## config.mk

```make
export PLATFORM = asap7
export DESIGN_NAME = root_request_arbiter_flat
export DESIGN_NICKNAME = d
export VERILOG_FILES = /design/src/rtl/root_request_arbiter_if.sv /design/src/rtl/root_request_arbiter.sv /design/src/flat_wrapper.sv
export SDC_FILE = /design/constraint.sdc
export NUM_CORES = 1
export LEC_CHECK = 0
export ABC_AREA = 1
export ABC_CLOCK_PERIOD_IN_PS = 185
export BUFFER_PORTS_ARGS = -buffer_cell BUFx2_ASAP7_75t_R
export CAP_MARGIN = 40
export CORE_UTILIZATION = 45
export CORNER = BC
export CTS_BUF_LIST = BUFx4_ASAP7_75t_R BUFx8_ASAP7_75t_R
export CTS_CLUSTER_SIZE = 24
export DETAILED_ROUTE_END_ITERATION = 16
export PLACE_DENSITY_LB_ADDON = 0.12
export SETUP_SLACK_MARGIN = 10.0
export SYNTH_ARGS = -nofsm -noshare
export SYNTH_HDL_FRONTEND = slang
export SYNTH_SLANG_ARGS = --single-unit
```

## constraint.sdc

```tcl
# times in ps, capacitances in fF
create_clock -name clock -period 185 [get_ports clock]
set_input_delay 9.25 -clock clock [delete_from_list [all_inputs] [get_ports clock]]
set_output_delay 9.25 -clock clock [all_outputs]
set_load 10 [all_outputs]
```

## src/rtl/root_request_arbiter_if.sv

```systemverilog
// Signal bundle between the requesters, the root request arbiter and the
// square-root engine. The arbiter uses the slave view; whoever drives the
// requests and models the engine uses the master view.
interface root_request_arbiter_if #(
  parameter int REQUESTERS  = 2,
  parameter int WIDTH_ALPHA = 8,
  parameter int WIDTH_ROOT  = 8
);
  logic [REQUESTERS-1:0]             request;
  logic [REQUESTERS*WIDTH_ALPHA-1:0] alpha_flat;
  logic [REQUESTERS-1:0]             grant;
  logic [REQUESTERS-1:0]             done;
  logic [WIDTH_ROOT-1:0]             root_out;
  logic                              error;
  logic                              busy;
  logic                              engine_start;
  logic [WIDTH_ALPHA-1:0]            engine_alpha;
  logic                              engine_done;
  logic [WIDTH_ROOT-1:0]             engine_root;

  modport slave (
    input  request,
    input  alpha_flat,
    input  engine_done,
    input  engine_root,
    output grant,
    output done,
    output root_out,
    output error,
    output busy,
    output engine_start,
    output engine_alpha
  );

  modport master (
    output request,
    output alpha_flat,
    output engine_done,
    output engine_root,
    input  grant,
    input  done,
    input  root_out,
    input  error,
    input  busy,
    input  engine_start,
    input  engine_alpha
  );
endinterface

```

## src/rtl/root_request_arbiter.sv

```systemverilog
// Round-robin front end that shares one square-root engine between several
// requesters. One job is in flight at a time: IDLE picks a winner, ISSUE
// pulses grant/start, WAIT waits for the engine (bounded by TIMEOUT) and
// REPLY hands the root back with a one-cycle done pulse.
module root_request_arbiter #(
  parameter int REQUESTERS  = 2,
  parameter int WIDTH_ALPHA = 8,
  parameter int WIDTH_ROOT  = 8,
  parameter int TIMEOUT     = 64
) (
  input logic                   clock,
  input logic                   reset,
  root_request_arbiter_if.slave bus
);

  localparam int IDXW = (REQUESTERS > 1) ? $clog2(REQUESTERS) : 1;
  localparam int TW   = $clog2(TIMEOUT + 1);
  localparam logic [TW-1:0] TIMER_LAST = TW'(TIMEOUT - 1);

  typedef enum logic [1:0] {
    IDLE  = 2'd0,
    ISSUE = 2'd1,
    WAIT  = 2'd2,
    REPLY = 2'd3
  } state_t;

  state_t                  state_q;
  logic [IDXW-1:0]         ptr_q;
  logic [IDXW-1:0]         idx_q;
  logic [WIDTH_ALPHA-1:0]  alpha_q;
  logic [WIDTH_ROOT-1:0]   root_q;
  logic                    err_q;
  logic [TW-1:0]           timer_q;
  logic [REQUESTERS-1:0]   grant_q;
  logic [REQUESTERS-1:0]   done_q;
  logic                    busy_q;
  logic                    start_q;

  logic                    pickValid_d;
  logic [IDXW-1:0]         pickIdx_d;
  logic [WIDTH_ALPHA-1:0]  pickAlpha_d;

  // Adds an offset below REQUESTERS to an index and wraps it, so that
  // non-power-of-two requester counts rotate correctly.
  function automatic logic [IDXW-1:0] wrapIdx(input logic [IDXW-1:0] base,
                                              input int              offset);
    int sum;
    sum = int'(base) + offset;
    if (sum >= REQUESTERS) sum = sum - REQUESTERS;
    return IDXW'(sum);
  endfunction

  // One-hot vector with only bit idx set.
  function automatic logic [REQUESTERS-1:0] oneHot(input logic [IDXW-1:0] idx);
    logic [REQUESTERS-1:0] v;
    v      = '0;
    v[idx] = 1'b1;
    return v;
  endfunction

  // Round-robin pick: first active request scanning from the pointer upward.
  always_comb begin
    pickValid_d = 1'b0;
    pickIdx_d   = '0;
    pickAlpha_d = '0;
    for (int k = 0; k < REQUESTERS; k++) begin
      if (!pickValid_d && bus.request[wrapIdx(ptr_q, k)]) begin
        pickValid_d = 1'b1;
        pickIdx_d   = wrapIdx(ptr_q, k);
      end
    end
    for (int i = 0; i < REQUESTERS; i++) begin
      if (IDXW'(i) == pickIdx_d) begin
        pickAlpha_d = bus.alpha_flat[i*WIDTH_ALPHA +: WIDTH_ALPHA];
      end
    end
  end

  // Job sequencer: state, latched job data and all registered outputs.
  always_ff @(posedge clock or posedge reset) begin
    if (reset) begin
      state_q <= IDLE;
      ptr_q   <= '0;
      idx_q   <= '0;
      alpha_q <= '0;
      root_q  <= '0;
      err_q   <= 1'b0;
      timer_q <= '0;
      grant_q <= '0;
      done_q  <= '0;
      busy_q  <= 1'b0;
      start_q <= 1'b0;
    end else begin
      case (state_q)
        IDLE: begin
          if (pickValid_d) begin
            idx_q   <= pickIdx_d;
            alpha_q <= pickAlpha_d;
            grant_q <= oneHot(pickIdx_d);
            start_q <= 1'b1;
            busy_q  <= 1'b1;
            state_q <= ISSUE;
          end
        end
        ISSUE: begin
          grant_q <= '0;
          start_q <= 1'b0;
          timer_q <= '0;
          state_q <= WAIT;
        end
        WAIT: begin
          if (bus.engine_done) begin
            root_q  <= bus.engine_root;
            err_q   <= 1'b0;
            done_q  <= oneHot(idx_q);
            state_q <= REPLY;
          end else if (timer_q == TIMER_LAST) begin
            root_q  <= '0;
            err_q   <= 1'b1;
            done_q  <= oneHot(idx_q);
            state_q <= REPLY;
          end else begin
            timer_q <= timer_q + 1'b1;
          end
        end
        REPLY: begin
          done_q  <= '0;
          root_q  <= '0;
          err_q   <= 1'b0;
          busy_q  <= 1'b0;
          ptr_q   <= wrapIdx(idx_q, 1);
          state_q <= IDLE;
        end
        default: begin
          state_q <= IDLE;
        end
      endcase
    end
  end

  assign bus.grant        = grant_q;
  assign bus.done         = done_q;
  assign bus.root_out     = root_q;
  assign bus.error        = err_q;
  assign bus.busy         = busy_q;
  assign bus.engine_start = start_q;
  assign bus.engine_alpha = alpha_q;

endmodule

```

## src/flat_wrapper.sv

```systemverilog
// flat-port wrapper written by rule: the top's interface ports become plain ports
module root_request_arbiter_flat 
#(
  parameter int REQUESTERS  = 2,
  parameter int WIDTH_ALPHA = 8,
  parameter int WIDTH_ROOT  = 8,
  parameter int TIMEOUT     = 64
)
  (clock, reset, bus_request, bus_alpha_flat, bus_engine_done, bus_engine_root, bus_grant, bus_done, bus_root_out, bus_error, bus_busy, bus_engine_start, bus_engine_alpha);
  root_request_arbiter_if #(.REQUESTERS(REQUESTERS), .WIDTH_ALPHA(WIDTH_ALPHA), .WIDTH_ROOT(WIDTH_ROOT)) bus_i ();
  input logic clock;
  input logic reset;
  input wire logic [$bits(bus_i.request)-1:0] bus_request;
  input wire logic [$bits(bus_i.alpha_flat)-1:0] bus_alpha_flat;
  input wire logic [$bits(bus_i.engine_done)-1:0] bus_engine_done;
  input wire logic [$bits(bus_i.engine_root)-1:0] bus_engine_root;
  output wire logic [$bits(bus_i.grant)-1:0] bus_grant;
  output wire logic [$bits(bus_i.done)-1:0] bus_done;
  output wire logic [$bits(bus_i.root_out)-1:0] bus_root_out;
  output wire logic [$bits(bus_i.error)-1:0] bus_error;
  output wire logic [$bits(bus_i.busy)-1:0] bus_busy;
  output wire logic [$bits(bus_i.engine_start)-1:0] bus_engine_start;
  output wire logic [$bits(bus_i.engine_alpha)-1:0] bus_engine_alpha;
  assign bus_i.request = bus_request;
  assign bus_i.alpha_flat = bus_alpha_flat;
  assign bus_i.engine_done = bus_engine_done;
  assign bus_i.engine_root = bus_engine_root;
  assign bus_grant = bus_i.grant;
  assign bus_done = bus_i.done;
  assign bus_root_out = bus_i.root_out;
  assign bus_error = bus_i.error;
  assign bus_busy = bus_i.busy;
  assign bus_engine_start = bus_i.engine_start;
  assign bus_engine_alpha = bus_i.engine_alpha;
  root_request_arbiter #(.REQUESTERS(REQUESTERS), .WIDTH_ALPHA(WIDTH_ALPHA), .WIDTH_ROOT(WIDTH_ROOT), .TIMEOUT(TIMEOUT)) u_core (.clock(clock), .reset(reset), .bus(bus_i));
endmodule
```

## asap7_excerpts/config.mk

```make
# Some lines of asap7/config.mk
# The design's config.mk overrides what is set with ?=.
export DONT_USE_CELLS          = *x1p*_ASAP7* *xp*_ASAP7*
export DONT_USE_CELLS          += SDF* ICG*
export MIN_ROUTING_LAYER       ?= M2
export MIN_CLK_ROUTING_LAYER   ?= M4
export MAX_ROUTING_LAYER       ?= M7
```

## asap7_excerpts/tech.lef

```lef
# Some lines of asap7/lef/asap7_tech_1x_201209.lef
LAYER M1
  TYPE ROUTING ;
  DIRECTION VERTICAL ;
  PITCH 0.036 ;
  WIDTH 0.018 ;
END M1
LAYER M2
  TYPE ROUTING ;
  DIRECTION HORIZONTAL ;
  WIDTH 0.018 ;
  PITCH 0.045 0.036 ;
END M2
LAYER M3
  TYPE ROUTING ;
  DIRECTION VERTICAL ;
  PITCH 0.036 ;
  WIDTH 0.018 ;
END M3
LAYER M4
  TYPE ROUTING ;
  DIRECTION HORIZONTAL ;
  PITCH 0.048 ;
  WIDTH 0.024 ;
END M4
LAYER M5
  TYPE ROUTING ;
  DIRECTION VERTICAL ;
  PITCH 0.048 ;
  WIDTH 0.024 ;
END M5
LAYER M6
  TYPE ROUTING ;
  DIRECTION HORIZONTAL ;
  PITCH 0.064 ;
  WIDTH 0.032 ;
END M6
LAYER M7
  TYPE ROUTING ;
  DIRECTION VERTICAL ;
  PITCH 0.064 ;
  WIDTH 0.032 ;
  TYPE ROUTING ;
  DIRECTION VERTICAL ;
END M7
# Some lines of asap7/lef/asap7sc7p5t_28_R_1x_220121a.lef
SITE asap7sc7p5t
  CLASS CORE ;
  SIZE 0.054 BY 0.270 ;
END asap7sc7p5t
```

## asap7_excerpts/setRC.tcl

```tcl
# Some lines of asap7/setRC.tcl
# Resistance in kohm and capacitance in fF, per um of wire. Final timing uses extracted values instead.
set_layer_rc -layer M2 -resistance 4.62311E-02 -capacitance 1.84542E-01
set_layer_rc -layer M3 -resistance 3.63251E-02 -capacitance 1.53955E-01
set_layer_rc -layer M4 -resistance 2.03083E-02 -capacitance 1.89434E-01
set_layer_rc -layer M5 -resistance 1.93005E-02 -capacitance 1.71593E-01
set_layer_rc -layer M6 -resistance 1.18619E-02 -capacitance 1.76146E-01
set_layer_rc -layer M7 -resistance 1.25311E-02 -capacitance 1.47030E-01
set_wire_rc -signal -resistance 3.23151E-02 -capacitance 1.73323E-01
set_wire_rc -clock -resistance 5.13971E-02 -capacitance 1.44549E-01
```

## asap7_excerpts/cells.lib

```liberty
/* Parts of the Liberty data used for synthesis and timing (excerpt, values as in the source).
   Cells: for some kinds of gate, the type with the most instances after synthesis of the first run.
   It also covers part of the worst setup path after synthesis of the first run. Delay tables are
   given for some arcs of that path, cut to the rows and columns near its slews and loads. Further
   tables are examples, with their first few index points only. All files have the units and
   conditions of the first. Other cells, attributes and tables are omitted. */
/* asap7/lib/NLDM/asap7sc7p5t_INVBUF_RVT_FF_nldm_220122.lib.gz */
library (asap7sc7p5t_INVBUF_RVT_FF_nldm_211120) {
  delay_model : table_lookup;
  capacitive_load_unit (1,ff);
  leakage_power_unit : "1pW";
  time_unit : "1ps";
  voltage_unit : "1V";
  nom_temperature : 0;
  nom_voltage : 0.77;
  operating_conditions (PVT_0P77V_0C) {
    process : 1;
    temperature : 0;
    voltage : 0.77;
  }
  lu_table_template (delay_template_7x7_x1) {
    variable_1 : input_net_transition;
    variable_2 : total_output_net_capacitance;
  }
  cell (BUFx6f_ASAP7_75t_R) {
    area : 0.1458;
    pin (Y) {
      direction : output;
      function : "A";
      max_capacitance : 184.32;
      timing () {
        related_pin : "A";
        timing_sense : positive_unate;
        timing_type : combinational;
        cell_fall (delay_template_7x7_x1) {
          index_1 ("10, 20");
          index_2 ("11.52, 23.04");
          values ( \
            "17.745, 22.5971", \
            "20.795, 25.6444" \
          );
        }
      }
    }
    pin (A) {
      direction : input;
      capacitance : 1.33316;
    }
  }
  cell (INVx1_ASAP7_75t_R) {
    area : 0.04374;
    leakage_power () {
      value : 32.6162;
    }
    pin (Y) {
      direction : output;
      function : "!A";
      max_capacitance : 46.08;
    }
    pin (A) {
      direction : input;
      capacitance : 0.683716;
    }
  }
}
/* asap7/lib/NLDM/asap7sc7p5t_SIMPLE_RVT_FF_nldm_211120.lib.gz */
library (asap7sc7p5t_SIMPLE_RVT_FF_nldm_250407) {
  lu_table_template (delay_template_7x7) {
    variable_1 : input_net_transition;
    variable_2 : total_output_net_capacitance;
  }
  power_lut_template (power_template_7x7) {
    variable_1 : input_transition_time;
    variable_2 : total_output_net_capacitance;
  }
  cell (NAND2x1_ASAP7_75t_R) {
    area : 0.08748;
    cell_leakage_power : 73.0228;
    leakage_power () {
      value : 73.0228;
    }
    pin (Y) {
      direction : output;
      function : "(!A) + (!B)";
      max_capacitance : 46.08;
      timing () {
        related_pin : "B";
        timing_sense : negative_unate;
        timing_type : combinational;
        cell_fall (delay_template_7x7) {
          index_1 ("10, 20, 40");
          index_2 ("0.72, 1.44");
          values ( \
            "6.2146, 8.04685", \
            "7.52647, 9.95867", \
            "9.01385, 12.2779" \
          );
        }
      }
      internal_power () {
        related_pin : "B";
        rise_power (power_template_7x7) {
          index_1 ("5, 10, 20");
          index_2 ("0.72, 1.44, 2.88");
          values ( \
            "0.258992, 0.283162, 0.305277", \
            "0.236216, 0.257186, 0.281577", \
            "0.228164, 0.240709, 0.257539" \
          );
        }
      }
    }
    pin (A) {
      direction : input;
      capacitance : 1.07898;
    }
    pin (B) {
      direction : input;
      capacitance : 1.08055;
    }
  }
  cell (NOR2x2_ASAP7_75t_R) {
    area : 0.1458;
    pin (Y) {
      direction : output;
      function : "(!A * !B)";
      max_capacitance : 92.16;
      timing () {
        related_pin : "A";
        timing_sense : negative_unate;
        timing_type : combinational;
        cell_fall (delay_template_7x7) {
          index_1 ("10, 20, 40");
          index_2 ("2.88, 5.76");
          values ( \
            "10.2645, 13.7471", \
            "13.02, 16.8879", \
            "16.8085, 21.8272" \
          );
        }
      }
    }
    pin (A) {
      direction : input;
      capacitance : 2.10831;
    }
    pin (B) {
      direction : input;
      capacitance : 2.22658;
    }
  }
}
/* asap7/lib/NLDM/asap7sc7p5t_SEQ_RVT_FF_nldm_220123.lib */
library (asap7sc7p5t_SEQ_RVT_FF_nldm_220123) {
  lu_table_template (delay_template_7x7) {
    variable_1 : input_net_transition;
    variable_2 : total_output_net_capacitance;
  }
  power_lut_template (passive_power_template_7x1) {
    variable_1 : input_transition_time;
  }
  cell (DFFASRHQNx1_ASAP7_75t_R) {
    area : 0.37908;
    leakage_power () {
      value : 190.671;
    }
    pin (QN) {
      direction : output;
      function : "IQN";
      max_capacitance : 46.08;
      timing () {
        related_pin : "CLK";
        timing_sense : non_unate;
        timing_type : rising_edge;
        cell_rise (delay_template_7x7) {
          index_1 ("5, 10");
          index_2 ("1.44, 2.88, 5.76, 11.52");
          values ( \
            "40.4758, 46.3054, 55.9834, 72.4464", \
            "42.001, 47.8334, 57.5094, 74.0094" \
          );
        }
      }
    }
    pin (CLK) {
      direction : input;
      capacitance : 0.503152;
      internal_power () {
        when : "(!D * !RESETN * !SETN * !QN)";
        rise_power (passive_power_template_7x1) {
          index_1 ("5, 10");
          values ( \
            "0.3345, 0.32966" \
          );
        }
      }
    }
    pin (D) {
      direction : input;
      capacitance : 0.623429;
    }
    pin (RESETN) {
      direction : input;
      capacitance : 0.802909;
    }
    pin (SETN) {
      direction : input;
      capacitance : 1.16446;
    }
    ff (IQN,IQNN) {
      clear : "!SETN";
      clocked_on : "CLK";
      next_state : "!D";
      preset : "!RESETN";
    }
  }
}
```

# ---- Word-level counts from Yosys, hierarchy flattened
# Index checks and enable logic that the tools add are counted.
dict set report word_totals {
  register_bits 34
  latchBits 0
  ramBits 0
  romBits 0
  input_bits 29
  out_inout_bits 23
  wordCells 86
  n_memories 0
}
dict set report classes {
  addsub 6
  multipliers 0
  n_div 0
  n_lt_le_gt_ge 9
  eq_ne 8
  shifts 0
  mux 37
  n_bitwise 0
  reduce_logical 15
}
# op n
set ops {}
lappend ops {{8-bit two-way mux} 3}
lappend ops {{1-bit two-way mux} 16}
lappend ops {{8-bit one-hot mux with 2 select lines} 1}
lappend ops {{7-bit two-way mux} 2}
lappend ops {{7-bit one-hot mux with 2 select lines} 1}
lappend ops {{2-bit two-way mux} 6}
lappend ops {{2-bit AND reduction} 5}
lappend ops {{1-bit by 2-bit less-than comparator with 1-bit output, second input constant} 4}
lappend ops {{2-bit one-hot mux with 2 select lines} 2}
lappend ops {{2-bit one-hot mux with 4 select lines} 1}
lappend ops {{2-bit nonzero test} 4}
lappend ops {{7-bit by 1-bit adder with 7-bit output, second input constant} 1}
lappend ops {{7-bit by 6-bit == test with 1-bit output, second input constant} 1}
lappend ops {{1-bit one-hot mux with 2 select lines} 3}
lappend ops {{1-bit by 1-bit adder with 2-bit output, second input constant} 2}
lappend ops {{2-bit == test, second input constant} 2}
lappend ops {{2-bit greater-or-equal comparator, second input constant} 2}
lappend ops {{2-bit != test, second input constant} 2}
lappend ops {{1-bit logical AND} 3}
lappend ops {{3-bit by 2-bit != test with 1-bit output, second input constant} 1}
lappend ops {{3-bit AND reduction} 1}
lappend ops {{1-bit subtractor, second input constant} 3}
lappend ops {{1-bit demux with 1-bit select} 2}
lappend ops {{2-bit by 1-bit == test with 1-bit output, second input constant} 1}
lappend ops {{5 further kinds} 6}

# ---- Logic depth before layout (Yosys ltp)
# Gate-level depths: netlist of the first run.
dict set report depth {
  depth_word 14
  mapped_depth 7
  ltp_nobuf 6
}

# ---- Least setup slack after synthesis of the first run
# No wires, ideal clock.
dict set report synth_path {
  path_type {register to register}
  startpoint {register u_core.timer_q[0]}
  endpoint {register u_core.timer_q[1]}
  setup_ps 15.0
  arrival_time_ps 154.4
  required_time_ps 170.0
  setup_slack_ps 15.7
  path_stages_with_launch 8
  path_buffers 1
  synth_period_minus_slack_ps 169.3
  path_cell_list {DFFASRHQNx1 -> NOR2x2 -> NAND2x2 -> OAI21x1 -> BUFx6f -> NAND2x2 -> NAND2x1 -> NAND2x1}
}
dict set report synth_between {
  elab_chain_cells 4
  word_cells_on_any_way 7
  cone_classes {add/sub: 1; eq/ne: 2; mux: 3; reduce/logical: 1}
}
# item line_no
set synth_lines {}
lappend synth_lines {{from (decl)} root_request_arbiter.sv:33} ;# logic [TW-1:0] timer_q;
lappend synth_lines {{from (signal assigned)} root_request_arbiter.sv:123} ;# timer_q <= timer_q + 1'b1;
lappend synth_lines {{7-bit by 1-bit adder with 7-bit output} root_request_arbiter.sv:123}
lappend synth_lines {{7-bit two-way mux} root_request_arbiter.sv:117} ;# end else if (timer_q == TIMER_LAST) begin
lappend synth_lines {{7-bit two-way mux} root_request_arbiter.sv:112} ;# if (bus.engine_done) begin
lappend synth_lines {{7-bit one-hot mux with 2 select lines} root_request_arbiter.sv:94} ;# case (state_q)
# Parallel ways exist; a longest one is shown, timed or not. The select of a mux whose other input is x is not followed.
# A chain may end at the register's enable or synchronous reset.

# ---- Worst setup path in the final report of the first run
dict set report layout_path {
  startpoint {register u_core.timer_q[4]}
  endpoint {register u_core.timer_q[0]}
}
dict set report layout_between {
  elab_chain_cells 3
}
# item line_no
set layout_lines {}
lappend layout_lines {{7-bit by 6-bit == test with 1-bit output} root_request_arbiter.sv:117}
lappend layout_lines {{2-bit != test (no line)} -}
lappend layout_lines {{3-bit AND reduction (no line)} -}
# Every way passes these cells.

# ---- Cells and area after synthesis of the first run, for the excerpt's cell types
# cell n area_um2
set synth_cells_by_type {}
lappend synth_cells_by_type {INVx1 37 1.618}
lappend synth_cells_by_type {DFFASRHQNx1 34 12.889}
lappend synth_cells_by_type {NAND2x1 26 2.274}
lappend synth_cells_by_type {BUFx6f 1 0.146}
lappend synth_cells_by_type {NOR2x2 1 0.146}
lappend synth_cells_by_type {{types not in the excerpt (19)} 88 9.317}
lappend synth_cells_by_type {total 187 26.390}

# ---- Worst setup path after synthesis of the first run, arc by arc
# No wires, ideal clock.
dict set report synth_path_start {
  path_type {register to register}
  launch_clock_arrival_ps 0.0
}
# cell pins edges input_transition_ps fanout load_fF arc_delay_ps out_arrival_ps
set synth_arcs {}
lappend synth_arcs {DFFASRHQNx1 CLK->QN rise->rise 0.0 4 4.77 51.1 51.1}
lappend synth_arcs {NOR2x2 A->Y rise->fall 38.2 3 3.27 17.1 68.3}
lappend synth_arcs {NAND2x2 A->Y fall->rise 19.2 7 6.18 19.1 87.3}
lappend synth_arcs {OAI21x1 A2->Y rise->fall 25.3 1 1.33 10.5 97.8}
lappend synth_arcs {BUFx6f A->Y fall->fall 14.4 10 14.18 20.2 118.0}
lappend synth_arcs {NAND2x2 B->Y fall->rise 15.6 6 7.65 18.5 136.5}
lappend synth_arcs {NAND2x1 B->Y rise->fall 30.5 1 1.08 9.7 146.2}
lappend synth_arcs {NAND2x1 B->Y fall->rise 12.8 1 0.62 8.1 154.4}
dict set report synth_capture {
  arrival_time_ps 154.4
  required_time_ps 170.0
  setup_slack_ps 15.7
}

==> results of run 1 <==
==> worst reg2reg max path, stage delays in order, from the launching register on <==
cell and delay [ps]:
DFFASRHQNx1 45, NOR2x1 18, NAND2x1 16, OAI21x1 22
BUFx3 27, AND2x2 19, AOI21x1 8
==> where the power goes <==
group | total, mW | switching, mW | leakage (nW) | internal, mW
sequential | 0.474 | 0.0588 | 3.75 | 0.415
combinational | 1.04 | 0.706 | 13.8 | 0.333
clock | 0.185 | 0.0931 | 0.582 | 0.0918
==> metal layers <==
| layer | wire [microns] | vias up | GRT usage |
|---|---|---|---|
| M1 | - | 833 | - |
| M2 | 188 | 1083 | 0.1550 |
| M3 | 249 | 126 | 0.1484 |
| M4 | 58 | 27 | 0.03265 |
| M5 | 23 | 0 | 0.02507 |
| M6 | 0 | 0 | 0 |
| M7 | 0 | - | 0 |
==> registers in the layout, summed over array words and instances, names as in the netlist <==
| signal | cells |
|---|---|
| u_core.bus.error | 1 |
| u_core.bus.engine_start | 1 |
| u_core.state_q | 2 |
| u_core.idx_q | 1 |
| u_core.bus.grant | 2 |
| u_core.ptr_q | 1 |
| u_core.timer_q | 7 |
| u_core.bus.engine_alpha | 8 |
| u_core.bus.busy | 1 |
| u_core.bus.root_out | 8 |
| u_core.bus.done | 2 |
==> final timing paths <==
check,cells past startpoint,to
worst min register to register,1,u_core.bus.done[0]$_DFFE_PP0P_
worst max-delay path,6,u_core.timer_q[0]$_DFFE_PP0P_
min in group asynchronous,4,u_core.bus.done[0]$_DFFE_PP0P_
worst min-delay path,5,u_core.bus.engine_alpha[4]$_DFFE_PP0P_
max in group asynchronous,4,u_core.bus.root_out[5]$_DFFE_PP0P_
worst max register to register,6,u_core.timer_q[0]$_DFFE_PP0P_
==> logic make-up (layout without fill, tap and decap cells) <==
logic type,Yosys count,in the layout,synth area share
compound gates,40,40,0.1663
flops,34,34,0.4884
other cells,1,34,0.001657
buf+inv,47,154,0.09061
simple gates,65,65,0.2530
==> cell type report <==
type | instances | area share
Sequential cell | 34 | 0.3428
Clock inverter | 1 | 0.001939
Multi-Input combinational cell | 105 | 0.2943
Clock buffer | 6 | 0.01822
Tie cell | 34 | 0.03955
Timing Repair Buffer | 105 | 0.2086
Tap cell | 56 | 0.04343
Inverter | 42 | 0.05118
==> cell usage in the layout (no fill, tap or decap) <==
cell and n:
AND4x1 8, OA21x2 1, AND2x2 7, BUFx4 5, NAND2x2 5, DFFASRHQNx1 34, BUFx8 1, NOR2x1 7
OAI22x1 1, OR4x1 1, TIEHIx1 34, NOR2x2 1, NOR3x1 1, NAND2x1 26, AOI22x1 7, OAI21x1 9
BUFx2 92, AND3x1 3, AOI21x1 5, NAND3x1 6, INVx1 37, BUFx3 13, INVx3 2, AO21x1 17
INVx2 4
==> per-stage QoR <==
step             util  setup WS [ps]  area [sq um]  hold WS, ps  cells
2_1_floorplan       -          15.65         27.83        8.787    220
3_3_place_gp   0.5881          20.65         33.85        22.05    335
3_5_place_dp   0.5881          19.64         33.85        22.06    335
4_1_cts        0.6532          17.92         37.60       0.3047    383
5_1_grt        0.6532          10.01         37.60       0.2847    383
6_report       0.6532          17.79         37.60        1.229    383
==> repair_timing <==
item / CTS / global route
endpoints found under the hold margin: 50 / 0
endpoints found under the setup margin: 0 / 1
setup buffers: 0 / 0
hold buffers: 41 / 0
==> run_results.csv, run 1 <==
group,metric,value,unit
run_status,status,"complete, no violations",
setup_path,crit_type,"flop to flop",
clock_network,clk_latency,41,ps
setup_path,crit_slowest_cell,"DFFASRHQNx1",
sta,finalSetupTns,0,ps
logic_synthesis,synth_cell_type_count,24,
clock_network,clk_pin_slew_worst_paths,16,ps
sta,relSlewSlack,0.7531,
cells_and_area,register_area,12.89,sq um
global_routing,grt_pass1_wl,852,microns
logic_synthesis,ys_top_cells_by_area,"DFFASRHQNx1 49%, NAND2x1 8.6%, INVx1 6.1%",
power_and_ir_drop,power_density,45170,nW/um^2
cells_and_area,multi_input_area,11.07,sq um
cells_and_area,drive_above_1_share,0.4006,
power_and_ir_drop,p_total,1.698,mW
setup_path,cp_cell_sequence,"NOR2x1, NAND2x1, OAI21x1, BUFx3, AND2x2, AOI21x1",
global_routing,grt_max_degree,35,
floorplan,start_util,0.4585,
global_routing,grt_pass1_vias,1999,
setup_path,cp-startpoint,"u_core.timer_q[4]$_DFFE_PP0P_",
setup_path,crit_fanout,5,
cells_and_area,antenna_cells_inserted,0,
routing,wl,520,microns
setup_path,arrival,195,ps
sta,final-max-slew-violation-count,0,
setup_path,cp-start-kind,"flop",
clock_network,cts_root_buf,"BUFx4",
sta,final.setup_skew,2.097,ps
routing,dr.pass1.iters,4,
logic_synthesis,yosys-top-cells-count,"37 x INVx1, 34 x DFFASRHQNx1, 26 x NAND2x1, 17 x AO21x1, 9 x OAI21x1",
global_routing,track_usage,0.07382,
routing,drcViolationCount,0,
sta,hold_viol_final,0,
sta,worstMarginPinSlew,78.99,ps
sta,fmax,5.981,GHz
sta,rsz0062_at_grt,"no",
logic_synthesis,syn_inst,187,
logic_synthesis,synth_top_area_share,0.4884,
routing,vias,2069,
sta,finalSetupViolCount,0,
setup_path,r2r_start,"u_core.timer_q[4]$_DFFE_PP0P_",
routing,wl_per_cell,1.358,microns
setup_path,crit_buf_inv,1,
place,io_buffers,51,
clock_network,cts-buffers-inserted,5,
clock_network,cts.sinks,34,
logic_synthesis,syn_area,26.39,sq um
clock_network,cts_tree,"built",
sta,period_share,0.9038,
setup_path,reg2reg_slack,18,ps
worst_hold_path,holdCritPathClass,"input pin to flop",
logic_synthesis,async_reset_ff_frac,1.000,
setup_path,end_kind,"flop",
logic_synthesis,synth_ff_type,"DFFASRHQNx1",
logic_synthesis,yosysWarnings,1,
floorplan,die_x,9.657,microns
setup_path,max_stage_delay,45,ps
clock_network,cts.path.max_buffers,2,
floorplan,dieHeight,9.657,microns
logic_synthesis,synth-seq-area-share,0.4884,
worst_hold_path,hold_start,"bus_alpha_flat[12]",
power_and_ir_drop,peakVddDrop,9.340,mV
floorplan,row_count,28,
floorplan,coreArea,57.56,sq um
place,place_congestion,0.5173,
logic_synthesis,ys_seq_elements,34,
routing,drt-vias-per-instance,5.402,
run,max_cap_viol_count,0,
power_and_ir_drop,power_leakage,18.15,nW
logic_synthesis,yosysMostFrequentCell,"INVx1",
global_routing,grt.overflow.total,0,
sta,timing.final.crit_period,167.2,ps
routing,dr.first_iter.drc_count,24,
setup_path,crit_required,213,ps
cells_and_area,nNetsFinal,356,
setup_path,cpLargestDelayFamily,"simple AND/OR/NAND/NOR gates",
cells_and_area,fillCellCount,325,
logic_synthesis,syn-mean-instance-area,0.1411,sq um
place,dpl.hpwl,368.9,microns
clock_network,cts_resized,0,
floorplan,ios,52,
clock_network,h-tree-depth,2,
floorplan,dieArea,93.26,sq um
routing,drtAntennaViolNets,0,
logic_synthesis,yosys.area.top_type,"DFFASRHQNx1",
cells_and_area,area_growth,42.49,%
Power figures use the tool's default switching activity.
==> run 2, diff against run 1 <==
Settings changed: CELL_PAD_IN_SITES_DETAIL_PLACEMENT set to 1, CELL_PAD_IN_SITES_GLOBAL_PLACEMENT set to 1, CORE_UTILIZATION 45 to 43, TNS_END_PERCENT set to 1.
==> run_results.csv, run 2 (same netlist as run 1, synthesis figures left out) <==
group,metric,value,unit
cells_and_area,layout_commonest_cell,"BUFx2",
floorplan,start_util,0.4489,
setup_path,r2r_start,"u_core.state_q[0]$_DFFE_PP0P_",
global_routing,grtUsagem2,0.1680,
setup_path,cpMostUsedCell,"NAND2x1",
cells_and_area,drive_above_1_share,0.3969,
run_status,status,"complete, no violations",
floorplan,dieArea,96.71,sq um
clock_network,clk_pin_slew_worst_paths,15,ps
power_and_ir_drop,power_density,45260,nW/um^2
floorplan,ios,52,
routing,wl_per_cell,1.617,microns
global_routing,grtUsagem3,0.1810,
clock_network,cts.sinks,34,
routing,vias,2117,
power_and_ir_drop,power_leakage,18.02,nW
worst_hold_path,hold_start,"bus_request[0]",
sta,final-max-slew-violation-count,0,
sta,hold_slack,1.534,ps
sta,finalSetupTns,0,ps
place,post-place-cells,330,
sta,relSlewSlack,0.7103,
clock_network,cts_tree,"built",
place,place_area,33.48,sq um
setup_path,cp_cell_sequence,"BUFx3, NAND2x2, AOI21x1, AND2x2, NAND2x1, NAND2x1",
setup_path,max_stage_delay,46,ps
sta,final.setup_skew,2.522,ps
cells_and_area,antenna_cells_inserted,0,
setup_path,end_kind,"flop",
clock_network,h-tree-depth,2,
place,place_congestion,0.5249,
setup_path,crit_required,212,ps
clock_network,clk_latency,41,ps
routing,dr.first_iter.drc_count,9,
sta,hold_viol_final,0,
routing,wl,616,microns
cells_and_area,area_growth,42.04,%
power_and_ir_drop,peakVddDrop,8.773,mV
routing,wl_m4,41,microns
clock_network,cts_root_buf,"BUFx4",
setup_path,worst_r2r_path_depth,6,
global_routing,grt.overflow.total,0,
cells_and_area,stdcell_count,381,
sta,finalSetupViolCount,0,
routing,drt-m2-wl,214,microns
cells_and_area,final_cell_mix,"93 x BUFx2, 37 x INVx1, 34 x DFFASRHQNx1, 34 x TIEHIx1, 26 x NAND2x1",
routing,wl_m3,322,microns
setup_path,arrival,195,ps
floorplan,dieHeight,9.834,microns
worst_hold_path,hold_end,"u_core.bus.busy$_DFFE_PP0P_",
place,io_buffers,51,
setup_path,reg2reg_slack,18,ps
sta,worstMarginPinSlew,92.71,ps
run,max_cap_viol_count,0,
global_routing,track_usage,0.08406,
clock_network,cts-buffers-inserted,5,
floorplan,coreArea,58.79,sq um
sta,rsz0062_at_grt,"no",
cells_and_area,fin_area,37.49,sq um
worst_hold_path,min_path_cells,4,
routing,drtAntennaViolNets,0,
place,dpl.hpwl,410.3,microns
floorplan,row_count,28,
global_routing,grt_pass1_vias,2262,
routing,dr.pass1.iters,4,
routing,drcViolationCount,0,
global_routing,grt_max_degree,22,
sta,timing.final.crit_period,167.5,ps
clock_network,cts.path.max_buffers,2,
setup_path,crit_fanout,11,
cells_and_area,nNetsFinal,354,
setup_path,crit_type,"flop to flop",
sta,fmax,5.971,GHz
floorplan,die_x,9.834,microns
setup_path,cp-start-kind,"flop",
setup_path,crit_slowest_cell,"DFFASRHQNx1",
setup_path,rr_endpoint,"u_core.bus.engine_alpha[5]$_DFFE_PP0P_",
sta,period_share,0.9052,
worst_hold_path,holdCritPathClass,"input pin to flop",
global_routing,grt_pass1_wl,1.033,mm
routing,drt-vias-per-instance,5.556,
global_routing,use_m4,0.02414,
global_routing,top_usage_layer,"M3",
run 2: worst max-delay path by stage:
stage                                   from                                     end  slack (ps)  cells after the start
2_1_floorplan  u_core.timer_q[0]$_DFFE_PP0P_           u_core.timer_q[1]$_DFFE_PP0P_          16                      7
3_3_place_gp   u_core.timer_q[4]$_DFFE_PP0P_           u_core.timer_q[0]$_DFFE_PP0P_          11                      6
3_5_place_dp   u_core.timer_q[4]$_DFFE_PP0P_           u_core.timer_q[0]$_DFFE_PP0P_           8                      6
4_1_cts        u_core.state_q[0]$_DFFE_PP0P_           u_core.timer_q[0]$_DFFE_PP0P_          15                      6
5_1_grt        u_core.state_q[0]$_DFFE_PP0P_  u_core.bus.engine_alpha[5]$_DFFE_PP0P_          10                      6
6_report       u_core.state_q[0]$_DFFE_PP0P_  u_core.bus.engine_alpha[5]$_DFFE_PP0P_          18                      6
run 2: where the power goes:
group | switching, mW | internal, mW
Combinational | 0.715 | 0.325
Sequential | 0.0635 | 0.416
Clock | 0.0874 | 0.0902
run 2: through the flow:
| step | utilization | setup slack, ps | power, mW |
|---|---|---|---|
| finish | 0.6376 | 17.54 | 1.696 |
| global route | 0.6376 | 10.31 | 1.752 |
| CTS | 0.6372 | 14.69 | 1.698 |
| detailed placement | 0.5694 | 7.928 | 1.493 |
| global placement | 0.5694 | 11.33 | 1.485 |
| floorplan | - | 15.65 | 1.308 |
run 2: repair_timing:
action / 4_1_cts / 5_1_grt
gates cloned: 0 / 0
endpoints found under the hold margin: 29 / 0
hold buffers: 42 / 0
gates resized for setup: 1 / 1
endpoints found under the setup margin: 1 / 1
setup buffers: 2 / 0
run 2: per-layer routing:
metal | share of wire | up-vias
M5 | 0.062 | 0
M6 | 0 | 0
M4 | 0.067 | 40
M1 | - | 829
M2 | 0.35 | 1138
M7 | 0 | -
M3 | 0.52 | 110
run 2: cell type report:
type                       count  area, sq um
timing repair buffer         103        7.771
clock buffer                   7       0.7144
inverter                      42        1.925
tie                           34        1.487
fill                         487        21.30
multi-input combinational    105        11.07
sequential                    34        12.89
tap                           56        1.633
run 2: critical path, delay by kind of cell (launching register included):
kind	cells	cell delay [ps]
compound gates	1	18
buf+inv	1	25
flops	1	46
simple gates	4	62
==> run 3, diff against run 2 <==
Settings changed: ABC_AREA 1 to not set.
==> run_results.csv, run 3 <==
group,metric,value,unit
routing,vias,2258,
routing,drtAntennaViolNets,0,
logic_synthesis,ys_top_cells_by_area,"DFFASRHQNx1 51%, AO221x1 8.1%, INVx1 6.9%",
floorplan,start_util,0.4402,
logic_synthesis,synth_ff_type,"DFFASRHQNx1",
sta,fmax,5.780,GHz
logic_synthesis,synth_cell_type_count,26,
clock_network,h-tree-depth,2,
floorplan,dieArea,93.63,sq um
setup_path,end_kind,"flop",
setup_path,arrival,211,ps
clock_network,clk_latency,41,ps
cells_and_area,nNetsFinal,341,
routing,drt-m2-wl,224,microns
floorplan,row_count,28,
power_and_ir_drop,power_leakage,16.67,nW
sta,final.setup_skew,2.399,ps
logic_synthesis,ys_seq_elements,34,
routing,dr.first_iter.drc_count,76,
cells_and_area,layout_commonest_cell,"BUFx2",
setup_path,cp-start-kind,"flop",
worst_hold_path,holdCritPathClass,"input pin to flop",
routing,dr.pass1.iters,4,
logic_synthesis,synth-seq-area-share,0.5086,
logic_synthesis,yosysMostFrequentCell,"INVx1",
run,max_cap_viol_count,0,
cells_and_area,stdcell_count,369,
sta,timing.final.crit_period,173.0,ps
routing,wl_per_cell,1.873,microns
setup_path,crit_buf_inv,0,
logic_synthesis,yosys-top-cells-count,"40 x INVx1, 34 x DFFASRHQNx1, 14 x AO221x1, 12 x AND4x1, 10 x NOR2x1",
global_routing,grt_pass1_vias,2293,
setup_path,crit_required,223,ps
routing,drcViolationCount,0,
logic_synthesis,syn-mean-instance-area,0.1440,sq um
cells_and_area,antenna_cells_inserted,0,
global_routing,grt_max_degree,35,
logic_synthesis,yosys.area.top_type,"DFFASRHQNx1",
routing,wl_m3,361,microns
place,place_congestion,0.5216,
global_routing,grt.overflow.total,0,
clock_network,cts.sinks,34,
clock_network,cts-buffers-inserted,5,
place,place_worst_setup_slack,8.138,ps
power_and_ir_drop,swShare,0.4717,
clock_network,clk_pin_slew_worst_paths,16,ps
global_routing,grt_pass1_wl,1.092,mm
routing,drt-vias-per-instance,6.119,
clock_network,cts_tree,"built",
setup_path,crit_fanout,8,
sta,hold_viol_final,0,
clock_network,cts_root_buf,"BUFx4",
sta,worstMarginPinSlew,75.42,ps
logic_synthesis,synth_top_area_share,0.5086,
sta,rsz0062_at_grt,"yes",
power_and_ir_drop,peakVddDrop,7.898,mV
logic_synthesis,async_reset_ff_frac,1.000,
global_routing,track_usage,0.09653,
cells_and_area,final_cell_mix,"91 x BUFx2, 40 x INVx1, 34 x DFFASRHQNx1, 34 x TIEHIx1, 14 x AO221x1",
floorplan,die_x,9.676,microns
sta,finalSetupViolCount,0,
setup_path,max_stage_delay,44,ps
floorplan,ios,52,
sta,setup_ws,11.98,ps
power_and_ir_drop,intPower,0.9314,mW
floorplan,coreArea,57.56,sq um
cells_and_area,fillCellCount,469,
cells_and_area,area_growth,44.30,%
routing,wl,691,microns
sta,hold_slack,0.8023,ps
sta,final-max-slew-violation-count,0,
logic_synthesis,yosysWarnings,1,
place,post-place-cells,320,
power_and_ir_drop,seq_power_share,0.277,
sta,period_share,0.9352,
place,io_buffers,51,
floorplan,dieHeight,9.676,microns
power_and_ir_drop,combPwrFrac,0.611,
place,dpl.hpwl,444.9,microns
routing,wl_m4,75,microns
cells_and_area,drive_above_1_share,0.4537,
logic_synthesis,syn_inst,176,
clock_network,cts.path.max_buffers,2,
setup_path,crit_slowest_cell,"DFFASRHQNx1",
setup_path,cpMostUsedCell,"AO21x2",
power_and_ir_drop,power_density,48220,nW/um^2
sta,finalSetupTns,0,ps
run_status,status,"complete, no violations",
setup_path,cp_cell_sequence,"OR5x1, OR3x2, AO21x2, AO21x2",
setup_path,cpLargestDelayFamily,"simple AND/OR/NAND/NOR gates",
logic_synthesis,syn_area,25.34,sq um
power_and_ir_drop,clockPowerShare,0.111,
power_and_ir_drop,switchingPower,0.8317,mW
setup_path,crit_type,"flop to flop",
sta,relSlewSlack,0.7643,
run 3: worst register-to-register path, delay by kind of cell, from the launching register on:
family	cells	stage delay, ps
and+or+nand+nor	2	76
DFF	1	44
AOI/OAI and AO/OA	2	50
run 3: repair_timing:
action | in CTS | in global routing
setup endpoints to repair | 8 | 13
resized for setup | 0 | 1
setup buffers | 1 | 0
hold buffers | 40 | 0
hold endpoints to repair | 51 | 0
pin swaps | 1 | 0
run 3: final timing paths:
check / from / endpoint / slack [ps] / cells past startpoint
max: u_core.timer_q[3]$_DFFE_PP0P_ / u_core.bus.root_out[3]$_DFFE_PP0P_ / 12 / 4
min: bus_request[1] / u_core.bus.engine_start$_DFFE_PP0P_ / 0.8 / 3
max reg2reg: u_core.timer_q[3]$_DFFE_PP0P_ / u_core.bus.root_out[3]$_DFFE_PP0P_ / 12 / 4
min reg2reg: u_core.idx_q$_DFFE_PP0P_ / u_core.ptr_q$_DFFE_PP0P_ / 49 / 1
max in group asynchronous: reset / u_core.bus.done[0]$_DFFE_PP0P_ / 161 / 4
min in group asynchronous: reset / u_core.bus.grant[0]$_DFFE_PP0P_ / 5 / 4
run 3: power groups by stage:
stage | clock (mW) | sequential, mW | combinational [mW]
final | 0.197 | 0.489 | 1.08
after CTS | 0.199 | 0.487 | 1.06
after global routing | 0.208 | 0.495 | 1.11
after floorplan | 0 | 0.489 | 0.804
after global placement | 0 | 0.491 | 1.01
after detailed placement | 0 | 0.494 | 1.01
run 3: stage by stage:
| step | power, mW | instance area (sq um) | util |
|---|---|---|---|
| after floorplan | 1.293 | 26.78 | - |
| after CTS | 1.748 | 36.44 | 0.6330 |
| final | 1.763 | 36.57 | 0.6353 |
| after detailed placement | 1.506 | 32.59 | 0.5661 |
| after global routing | 1.817 | 36.57 | 0.6353 |
| after global placement | 1.500 | 32.59 | 0.5661 |
run 3: cells by family after synthesis:
| family | Yosys count | synth area share |
|---|---|---|
| buffers and inverters | 48 | 0.09494 |
| XOR/XNOR | 1 | 0.006329 |
| flip-flops | 34 | 0.5086 |
| AO/OA/AOI/OAI | 49 | 0.2250 |
| AND/OR/NAND/NOR | 43 | 0.1634 |
| other | 1 | 0.001726 |
run 3: area by class of cell:
type	instances	area, sq um	area share
Clock buffer	7	0.7873	0.02153
Tap cell	56	1.633	0.04466
Sequential cell	34	12.89	0.3525
Multi-Input combinational cell	93	10.13	0.2771
Timing Repair Buffer	104	7.829	0.2141
Clock inverter	1	0.05832	0.001595
Tie cell	34	1.487	0.04067
Inverter	40	1.750	0.04785
run 3: layer usage:
| metal | part of all wire | vias to the layer above | GRT usage |
|---|---|---|---|
| M7 | 0 | - | 0 |
| M6 | 0 | 0 | 0 |
| M5 | 0.042 | 0 | 0.03147 |
| M4 | 0.11 | 35 | 0.02793 |
| M3 | 0.52 | 163 | 0.2126 |
| M2 | 0.32 | 1219 | 0.1959 |
| M1 | - | 841 | - |
